### config.mk
export PLATFORM = ihp-sg13g2
export DESIGN_NAME = uart_rx_core
export DESIGN_NICKNAME = d
export VERILOG_FILES = /design/src/rtl/uart_rx_core.sv
export SDC_FILE = /design/constraint.sdc
export NUM_CORES = 1
export LEC_CHECK = 0
export ABC_AREA = 1
export BUFFER_PORTS_ARGS = -buffer_cell sg13g2_buf_2
export CAP_MARGIN = 20
export CORE_UTILIZATION = 55
export DETAILED_ROUTE_END_ITERATION = 6
export HOLD_SLACK_MARGIN = 0.08
export PLACE_DENSITY = 0.76
export SETUP_SLACK_MARGIN = 0.15
export SYNTH_ARGS = -nofsm -noshare
export SYNTH_HDL_FRONTEND = slang
export SYNTH_SLANG_ARGS = --single-unit
export TNS_END_PERCENT = 20
### constraint.sdc
create_clock -name clk -period 1.4 [get_ports clk]
set_clock_uncertainty 0.1 [all_clocks]
set_input_delay 0.21 -clock clk [delete_from_list [all_inputs] [get_ports clk]]
set_output_delay 0.21 -clock clk [all_outputs]
set_load 0.01 [all_outputs]
### src/rtl/uart_rx_core.sv
// UART receiver with input synchroniser, 3-sample majority voting and
// false-start rejection; one-cycle data_valid strike per completed frame.
module uart_rx_core #(
  parameter int CLKS_PER_BIT = 434,
  parameter int DATA_BITS    = 8,
  parameter int PARITY       = 0,
  parameter int STOP_BITS    = 1,
  parameter int SYNC_STAGES  = 2
) (
  input  logic                 clk,
  input  logic                 rst,
  input  logic                 rx,
  output logic [DATA_BITS-1:0] data_out,
  output logic                 data_valid,
  output logic                 parity_err,
  output logic                 frame_err,
  output logic                 busy
);

  localparam int CW   = (CLKS_PER_BIT > 1) ? $clog2(CLKS_PER_BIT) : 1;
  localparam int HALF = CLKS_PER_BIT / 2;
  localparam int BW   = 4;

  localparam logic [CW-1:0] C_LAST = CW'(CLKS_PER_BIT - 1);
  localparam logic [CW-1:0] C_S0   = CW'(HALF - 1);
  localparam logic [CW-1:0] C_S1   = CW'(HALF);
  localparam logic [CW-1:0] C_S2   = CW'(HALF + 1);
  localparam logic [CW-1:0] C_ONE  = CW'(1);

  localparam logic [BW-1:0] B_DLAST = BW'(DATA_BITS - 1);
  localparam logic [BW-1:0] B_SLAST = BW'(STOP_BITS - 1);
  localparam logic          ODD     = (PARITY == 1);

  typedef enum logic [2:0] {
    S_IDLE,
    S_START,
    S_DATA,
    S_PAR,
    S_STOP
  } state_e;

  state_e                 state_q, state_d;
  logic [SYNC_STAGES-1:0] sync_q;
  logic                   prev_q;
  logic [CW-1:0]          cnt_q, cnt_d;
  logic [BW-1:0]          bit_q, bit_d;
  logic [1:0]             smp_q, smp_d;
  logic [DATA_BITS-1:0]   sh_q, sh_d;
  logic                   perr_q, perr_d;
  logic                   ferr_q, ferr_d;
  logic [DATA_BITS-1:0]   dout_q;
  logic                   dv_q, pe_q, fe_q;

  logic rxs, fall, wrap, decide, maj, exp_par, done;

  assign rxs     = sync_q[SYNC_STAGES-1];
  assign fall    = prev_q & ~rxs;
  assign wrap    = (cnt_q == C_LAST);
  assign decide  = (cnt_q == C_S2);
  assign maj     = (smp_q[0] & smp_q[1])
                 | (smp_q[0] & rxs)
                 | (smp_q[1] & rxs);
  assign exp_par = (^sh_q) ^ ODD;

  always_comb begin
    state_d = state_q;
    cnt_d   = cnt_q;
    bit_d   = bit_q;
    smp_d   = smp_q;
    sh_d    = sh_q;
    perr_d  = perr_q;
    ferr_d  = ferr_q;
    done    = 1'b0;

    if (state_q != S_IDLE) begin
      cnt_d = wrap ? '0 : cnt_q + C_ONE;
      if (cnt_q == C_S0) smp_d[0] = rxs;
      if (cnt_q == C_S1) smp_d[1] = rxs;
    end

    unique case (state_q)
      S_IDLE: begin
        cnt_d = '0;
        if (fall) begin
          state_d = S_START;
          cnt_d   = C_ONE;
          bit_d   = '0;
        end
      end
      S_START: begin
        if (decide && maj) begin
          state_d = S_IDLE;
          cnt_d   = '0;
        end else if (wrap) begin
          state_d = S_DATA;
        end
      end
      S_DATA: begin
        if (decide) sh_d = {maj, sh_q[DATA_BITS-1:1]};
        if (wrap) begin
          if (bit_q == B_DLAST) begin
            bit_d   = '0;
            state_d = (PARITY != 0) ? S_PAR : S_STOP;
          end else begin
            bit_d = bit_q + 1'b1;
          end
        end
      end
      S_PAR: begin
        if (decide && (maj != exp_par)) perr_d = 1'b1;
        if (wrap) state_d = S_STOP;
      end
      S_STOP: begin
        if (decide) begin
          if (!maj) ferr_d = 1'b1;
          // Leave at mid-bit so a start edge half a bit later is seen
          if (bit_q == B_SLAST) begin
            state_d = S_IDLE;
            cnt_d   = '0;
            done    = 1'b1;
          end
        end else if (wrap) begin
          bit_d = bit_q + 1'b1;
        end
      end
      default: begin
        state_d = S_IDLE;
        cnt_d   = '0;
      end
    endcase
  end

  always_ff @(posedge clk or posedge rst) begin
    if (rst) begin
      sync_q  <= '1;
      prev_q  <= 1'b1;
      state_q <= S_IDLE;
      cnt_q   <= '0;
      bit_q   <= '0;
      smp_q   <= '0;
      sh_q    <= '0;
      perr_q  <= 1'b0;
      ferr_q  <= 1'b0;
      dout_q  <= '0;
      dv_q    <= 1'b0;
      pe_q    <= 1'b0;
      fe_q    <= 1'b0;
    end else begin
      sync_q  <= {sync_q[SYNC_STAGES-2:0], rx};
      prev_q  <= rxs;
      state_q <= state_d;
      cnt_q   <= cnt_d;
      bit_q   <= bit_d;
      smp_q   <= smp_d;
      sh_q    <= sh_d;
      perr_q  <= done ? 1'b0 : perr_d;
      ferr_q  <= done ? 1'b0 : ferr_d;
      dv_q    <= done;
      pe_q    <= done & perr_d;
      fe_q    <= done & ferr_d;
      if (done) dout_q <= sh_q;
    end
  end

  assign data_out   = dout_q;
  assign data_valid = dv_q;
  assign parity_err = pe_q;
  assign frame_err  = fe_q;
  assign busy       = (state_q != S_IDLE);

endmodule

==> Word-level counts from Yosys, hierarchy flattened <==
Cells that the tools add are included.
W data, S select, Z words.
{ "word_totals": {"register_bits": 42, "latch_bits": 0, "ramBits": 0, "romBits": 0, "inputBits": 3, "output_inout_bits": 12, "wordCells": 89, "mem_count": 0} }
{ "classes": {"add_sub_neg": 2, "n_mul": 0, "div_mod_pow": 0, "order_cmp": 0, "eq_ne": 19, "shifts": 0, "mux": 32, "bitwise": 9, "n_reduce_logical": 13} }
{ "op_table": {"columns": ["cell", "count"], "rows": [
  ["$mux W9", 5],
  ["$pmux W9 S4", 1],
  ["$eq A9 B8 Y1 const B", 3],
  ["$mux W3", 8],
  ["$mux W4", 5],
  ["$ne A2 B2 Y1 const B", 8],
  ["$pmux W3 S5", 1],
  ["$pmux W4 S3", 1],
  ["$mux W1", 11],
  ["$add A9 B1 Y9 const B", 1],
  ["$eq A9 B9 Y1 const B", 1],
  ["$reduce_xor A8 Y1", 1],
  ["$reduce_and A7 Y1", 1],
  ["$and A1 B1 Y1", 6],
  ["$eq A3 B2 Y1 const B", 2],
  ["$reduce_and A2 Y1", 3],
  ["$reduce_bool A3 Y1", 2],
  ["$reduce_and A5 Y1", 1],
  ["$add A4 B1 Y4 const B", 1],
  ["$eq A4 B3 Y1 const B", 1],
  ["$logic_not A4 Y1", 1],
  ["$eq A3 B1 Y1 const B", 1],
  ["$eq A3 B3 Y1 const B", 1],
  ["$logic_not A3 Y1", 1],
  ["other kinds (6)", 8]
]} }

==> Longest topological paths before layout <==
Gate-level depths: netlist (run 1).
{ "depth": {"word_depth": 8, "mapped_depth": 11} }

==> Worst setup path before layout (run 1) <==
No wires, ideal clock.
{ "synth_timing": {"kind": "reg-to-reg", "start": "reg cnt_q[3]", "end": "reg dout_q[0] (netlist: data_out[0])", "setup_time_ns": 0.126, "arrival_time_ns": 0.876, "t_required_ns": 1.174, "slack_ns": 0.298, "path_stages_with_launch": 10, "path_buffers": 1, "period_less_slack_ns": 1.102, "cell_sequence": "dfrbpq_1 nand2_2 inv_1 nand2_2 nor2_2 nand2_2 nor2_2 nand2_2 buf_8 o21ai_1"} }
{ "synth_via": {"elab_chain_cells": 3} }
{ "synth_lines": {"columns": ["element", "line", "rtl"], "rows": [
  ["start: declaration", "45", "logic [CW-1:0] cnt_q, cnt_d;"],
  ["start signal: assignment", "152", "cnt_q <= cnt_d;"],
  ["$eq A9 B8 Y1", "59", "assign decide = (cnt_q == C_S2);"],
  ["$mux W1", "114", "if (decide) begin"],
  ["$mux W1", "81", "unique case (state_q)"],
  ["end signal: assignment", "161", "if (done) dout_q <= sh_q;"],
  ["end: declaration", "51", "logic [DATA_BITS-1:0] dout_q;"]
]} }
Every way passes these cells.
A chain may end at the register's enable or synchronous reset.

==> Final worst setup path (run 1) <==
{ "layout_timing": {"start": "reg cnt_q[8]", "end": "reg dout_q[0] (netlist: data_out[0])"} }
Same word-level chain as after synthesis.

==> impl_metrics.ini, run 1 <==
[route]
drc_errors = 0
num_vias = 1705
post_drt_wl_per_cell_um = 19.55
routed-wl-metal3_um = 2824
postRouteAntennaNets = 0
wirelength_um = 5884
via_per_inst = 5.664
dr.pass1.iters = 4
wl_metal4_um = 249
drt_iter0_markers = 104
drt-metal2-wl_um = 2790

[setup_path]
critPathLaunchType = flop
path_buf_inv = 2
r2r_start = cnt_q[8]
crit_chain = inv_4 -> nand3b_1 -> nor2_2 -> nand2_2 -> nor2_2 -> nand2_2 -> buf_2 -> o21ai_1
cp_max_fo = 6
reg2reg_depth = 8
cpMaxStageDelayCell = dfrbpq_1
critPathCaptureType = flop
worstReg2RegEnd = data_out[0]
cp.required_ns = 1.39
path_delay_family = simple AND/OR/NAND/NOR gates
cp.arrival_ns = 1.21
rrSetupSlack_ns = 0.18
crit_type = reg -> reg
slowest_delay_ns = 0.22
path_depth = 8

[global_routing]
use_metal2 = 0.1375
antenna_found_initial = 0
metal4_usage = 0.002022
gr-total-overflow = 0
grt_first_pass_wirelength_um = 9547
grt.metal3_usage = 0.1082
top_usage_layer = Metal2
grt_pass1_vias = 1743
grt_max_degree = 9
track_usage = 0.06110

[synthesis]
synth_top_area_frac = 0.5341
yosys-top-cells-count = nand2_1, dfrbpq_1, inv_1, o21ai_1, nor2_1
netlist_area_um2 = 3852
syn-num-nets = 254
ys_ff_latch = 42
yosys_warnings = 1
avgSynthCellArea_um2 = 15.35
yosysUniqueCellTypes = 27
yosysTopAreaCell = dfrbpq_1
synthCells = 251
ys_seq_area_frac = 0.5341
yosys-top-cells-area = dfrbpq_1, nand2_1, o21ai_1
synth_ff_type = dfrbpq_1
yosysMostFrequentCell = nand2_1

[timing]
rsz0062_at_grt = true
fmax_mhz = 818.3
tns_ns = 0
setup_slack_ns = 0.1780
drv_slew = 0
drv_fanout = 0
finalSetupViolations = 0
slew_headroom = 0.9104
period_share = 0.8729
finalHoldViolations = 0
final.min_clock_period_ns = 1.222
worst_pin_slew_ns = 0.2246

[layout]
fin_nets = 300
num-fill-cells = 309
fin_area_um2 = 4373
drive_gt1_frac = 0.2226
synthToLayoutAreaGrowth_pct = 13.52
diodes = 0

[clocking]
clock_sinks = 42
h-tree-depth = 3
root_buffer = buf_4
clockBufferDepth = 2
clk-insertion-delay-late_ns = 0.22
numCtsBuffers = 9
tritoncts = built
clk_pin_slew_ns = 0.04

[outcome]
status = completed

[min_path]
hold_path_end = sync_q[1]
min_from = sync_q[0]
hold_class = reg -> reg
hold_path_depth = 0

[run]
maxCapViolCount = 0

[floorplanning]
die_h_um = 118.7
ioPinCount = 15
tap_cells = 0
initial_utilization = 0.5844
die_area_um2 = 14090
num_rows = 21
coreArea_um2 = 6592
die_w_um = 118.7

[placement]
routabilityCongestion = 0.4717
dp_slack_ns = 0.08626
dp_hpwl_um = 4363
place_area_um2 = 4033
port_buffers = 14

[power_and_ir_drop]
powerDensity_nw_per_um2 = 679.5
ir_drop_mv = 9.065
p_leak_nw = 163.5
-- worst max path at each step --
stage	from	end
after floorplan	rst	bit_q[0]
after global placement	state_q[1]	sh_q[2]
after detailed placement	state_q[1]	sh_q[2]
after CTS	cnt_q[3]	data_out[1]
after global routing	cnt_q[7]	data_out[1]
final	cnt_q[8]	data_out[0]
-- through the flow --
stage | total power (W) | hold slack (ns) | std cells | util
6_report | 0.002971 | 0.09577 | 301 | 0.6634
5_1_grt | 0.003117 | 0.1004 | 301 | 0.6634
4_1_cts | 0.002945 | 0.09632 | 292 | 0.6435
3_5_place_dp | 0.002399 | 0.08422 | 274 | 0.6119
3_3_place_gp | 0.002394 | 0.08686 | 274 | 0.6119
2_1_floorplan | 0.002256 | 0.08358 | 251 | -
-- area by class of cell --
| class | count | area, um^2 | area share |
|---|---|---|---|
| multi-input combinational | 170 | 1579 | 0.3610 |
| sequential | 42 | 2067 | 0.4726 |
| timing repair buffer | 37 | 342.9 | 0.07842 |
| clock inverter | 6 | 32.66 | 0.007469 |
| clock buffer | 9 | 130.6 | 0.02988 |
| inverter | 37 | 221.4 | 0.05062 |
-- cells in the final DEF, fill, tap and decap left out, types with 2 or more instances in the layout --
cell type	n
a21oi_1	6
and2_1	3
buf_1	14
buf_2	19
buf_4	11
dfrbpq_1	37
dfrbpq_2	5
inv_1	36
inv_2	5
inv_4	2
nand2_1	55
nand2_2	11
nand2b_1	2
nand3_1	15
nand4_1	4
nor2_1	16
nor2_2	6
nor3_1	6
nor4_2	2
o21ai_1	21
xnor2_1	10
xor2_1	3
-- repair_timing --
item                                    in CTS  in global routing
pin swaps                                    0                  5
endpoints found under the hold margin        1                  0
resized for setup                            3                 20
endpoints found under the setup margin      20                 31
hold buffers                                 1                  0
setup buffers                                2                  9
cloned                                       0                  0
-- cells by family after synthesis --
group | after synthesis | share of synthesized area
flip-flops | 42 | 0.5341
AO/OA/AOI/OAI | 28 | 0.06689
buffers and inverters | 39 | 0.06783
AND/OR/NAND/NOR | 129 | 0.2821
XOR/XNOR | 13 | 0.04899
-- report_power, final --
| group | internal (W) | switching [W] | total, W |
|---|---|---|---|
| clock network | 0.000249 | 0.000268 | 0.000517 |
| registers | 0.00175 | 0.0000642 | 0.00182 |
| logic | 0.000236 | 0.000402 | 0.000639 |
| total | 0.00224 | 0.000735 | 0.00297 |
-- state kept, by name, summed over array words and instances (netlist names) --
register / count
data_out: 8
bit_q: 4
data_valid: 1
parity_err: 1
smp_q: 2
cnt_q: 9
ferr_q: 1
sh_q: 8
perr_q: 1
sync_q: 2
frame_err: 1
prev_q: 1
state_q: 3
-- routing by layer --
| metal | part of all wire | vias up |
|---|---|---|
| Metal1 | - | 926 |
| Metal2 | 0.47 | 731 |
| Metal3 | 0.48 | 45 |
| Metal4 | 0.042 | 3 |
| Metal5 | 0.0034 | - |
No activity file was read; power rests on OpenSTA's default activity.
==> inputs of run 2 (changes only) <==
--- a/config.mk
+++ b/config.mk
@@ -5,9 +5,10 @@
 export SDC_FILE = /design/constraint.sdc
 export NUM_CORES = 1
 export LEC_CHECK = 0
-export ABC_AREA = 1
-export BUFFER_PORTS_ARGS = -buffer_cell sg13g2_buf_2
+export ABC_AREA = 0
+export BUFFER_PORTS_ARGS = -buffer_cell sg13g2_buf_1
 export CAP_MARGIN = 20
+export CORE_MARGIN = 20
 export CORE_UTILIZATION = 55
 export DETAILED_ROUTE_END_ITERATION = 6
 export HOLD_SLACK_MARGIN = 0.08
==> impl_metrics.ini, run 2 <==
[route]
wl_metal4_um = 287
num_vias = 1532
post_drt_wl_per_cell_um = 24.45
routed-wl-metal3_um = 2462
wirelength_um = 5917
postRouteAntennaNets = 0
via_per_inst = 6.331
dr.pass1.iters = 4
drt-metal2-wl_um = 3167
drt_iter0_markers = 134
drc_errors = 0

[global_routing]
antenna_found_initial = 0
grt_first_pass_wirelength_um = 9568
gr-total-overflow = 0
track_usage = 0.05539
grt_pass1_vias = 1552
grt_max_degree = 9

[synthesis]
ys_seq_area_frac = 0.5465
netlist_area_um2 = 3765
yosysUniqueCellTypes = 31
yosys-top-cells-count = dfrbpq_1, o21ai_1, mux2_1, nor2_1, nand2_1
ys_ff_latch = 42
yosysTopAreaCell = dfrbpq_1
synthCells = 189
yosysMostFrequentCell = dfrbpq_1
synth_ff_type = dfrbpq_1
synth_top_area_frac = 0.5465
syn-num-nets = 192
yosys_warnings = 1
avgSynthCellArea_um2 = 19.92
yosys-top-cells-area = dfrbpq_1, mux2_1, o21ai_1

[layout]
final_cell_mix = dfrbpq_1, buf_1, o21ai_1
fin_nets = 241
diodes = 0
largest-register = cnt_q
final-instance-count-excl-fill = 242
final_common_cell = dfrbpq_1
largest_register_ffs = 9
drive_gt1_frac = 0.1364
synthToLayoutAreaGrowth_pct = 12.43

[timing]
drv_fanout = 0
rsz0062_at_grt = true
finalHoldViolations = 0
period_share = 0.9302
fmax_mhz = 767.8
slew_headroom = 0.8659
holdWs_ns = 0.09940
final.min_clock_period_ns = 1.302
worst_pin_slew_ns = 0.3362
drv_slew = 0
finalSetupViolations = 0
tns_ns = 0

[setup_path]
crit_type = reg -> reg
cp_max_fo = 5
cp.arrival_ns = 1.31
cp.required_ns = 1.41
critPathLaunchType = flop
critPathCaptureType = flop

[floorplanning]
initial_utilization = 0.5745
tap_cells = 0
num_rows = 21
die_area_um2 = 15060
die_h_um = 122.7
die_w_um = 122.7
ioPinCount = 15
coreArea_um2 = 6554

[placement]
dp_hpwl_um = 4271
routabilityCongestion = 0.4953
dp.cells = 213
port_buffers = 14

[outcome]
status = completed

[min_path]
hold_class = reg -> reg

[clocking]
root_buffer = buf_4
clk_pin_slew_ns = 0.05
clockBufferDepth = 2
h-tree-depth = 3
clock_sinks = 42
clk-insertion-delay-late_ns = 0.23
numCtsBuffers = 9
tritoncts = built

[power_and_ir_drop]
powerDensity_nw_per_um2 = 613.6
p_leak_nw = 166.4
ir_drop_mv = 8.163

[run]
maxCapViolCount = 0
==> run 2: cell types whose count changed after synthesis, sizes merged, moves of 4 or more <==
cell    previous run  this run
nand2             66        10
inv               37         7
mux2               0        19
nor2              22        11
nand3             15         8
nand3b             1         7
buf                2         6
nand2b             3         7
nor4               3         7
==> run 2: kinds of logic (layout without fill, tap and decap cells) <==
group | count (synthesis) | after routing | share of synthesized area
AND/OR/NAND/NOR | 74 | 74 | 0.1923
XOR/XNOR | 15 | 15 | 0.05783
multiplexers | 19 | 19 | 0.09301
AO/OA/AOI/OAI | 26 | 26 | 0.06552
buffers and inverters | 13 | 66 | 0.04482
flip-flops | 42 | 42 | 0.5465
==> run 2: power by group <==
group | switching, W | internal, W
Sequential | 0.0000441 | 0.00173
Combinational | 0.000162 | 0.000140
Clock | 0.000270 | 0.000249
==> run 2: worst max-delay path: stages (launching register included) <==
cell and delay, ns:
dfrbpq_2 0.19, nand3b_1 0.15, nor4_2 0.23, buf_2 0.16, nand3_1 0.12, a22oi_1 0.14, o21ai_1 0.10
==> run 2: what timing repair did <==
item / CTS / global route
endpoints found under the hold margin: 1 / 0
pin swaps: 8 / 2
setup buffers: 10 / 3
resized for setup: 16 / 1
hold buffers: 1 / 0
endpoints found under the setup margin: 22 / 32
==> run 2: worst paths after layout <==
kind	start	endpoint	slack [ns]	cells past startpoint
max	cnt_q[5]	cnt_q[0]	0.1	6
min	sync_q[0]	sync_q[1]	0.1	0
max reg2reg	cnt_q[5]	cnt_q[0]	0.1	6
min reg2reg	sync_q[0]	sync_q[1]	0.1	0
max in group asynchronous	rst	data_out[7]	0.65	4
min in group asynchronous	rst	cnt_q[3]	0.22	2
==> run 2: metal layers <==
layer   part of all wire  track usage  vias up
Metal3              0.42      0.08129       47
Metal1                 -            -      797
Metal2              0.54       0.1462      688
Metal5                 0            0        -
Metal4             0.049     0.002781        0
==> run 2: final cells by class <==
class | instances | area (um^2)
inverter | 7 | 38.10
timing repair buffer | 44 | 397.4
multi-input combinational | 134 | 1566
fill | 325 | 2321
clock inverter | 6 | 32.66
clock buffer | 9 | 130.6
sequential | 42 | 2068
==> run 2: per-stage QoR <==
step	cell area [um^2]	total power [W]	util	setup WS [ns]
6_report	4233	0.002597	0.6459	0.09765
5_1_grt	4233	0.002680	0.6459	-0.03925
4_1_cts	4199	0.002598	0.6406	0.1439
3_5_place_dp	3874	0.002046	0.5911	0.04861
3_3_place_gp	3874	0.002036	0.5911	0.1163
2_1_floorplan	3765	0.001999	-	0.1219
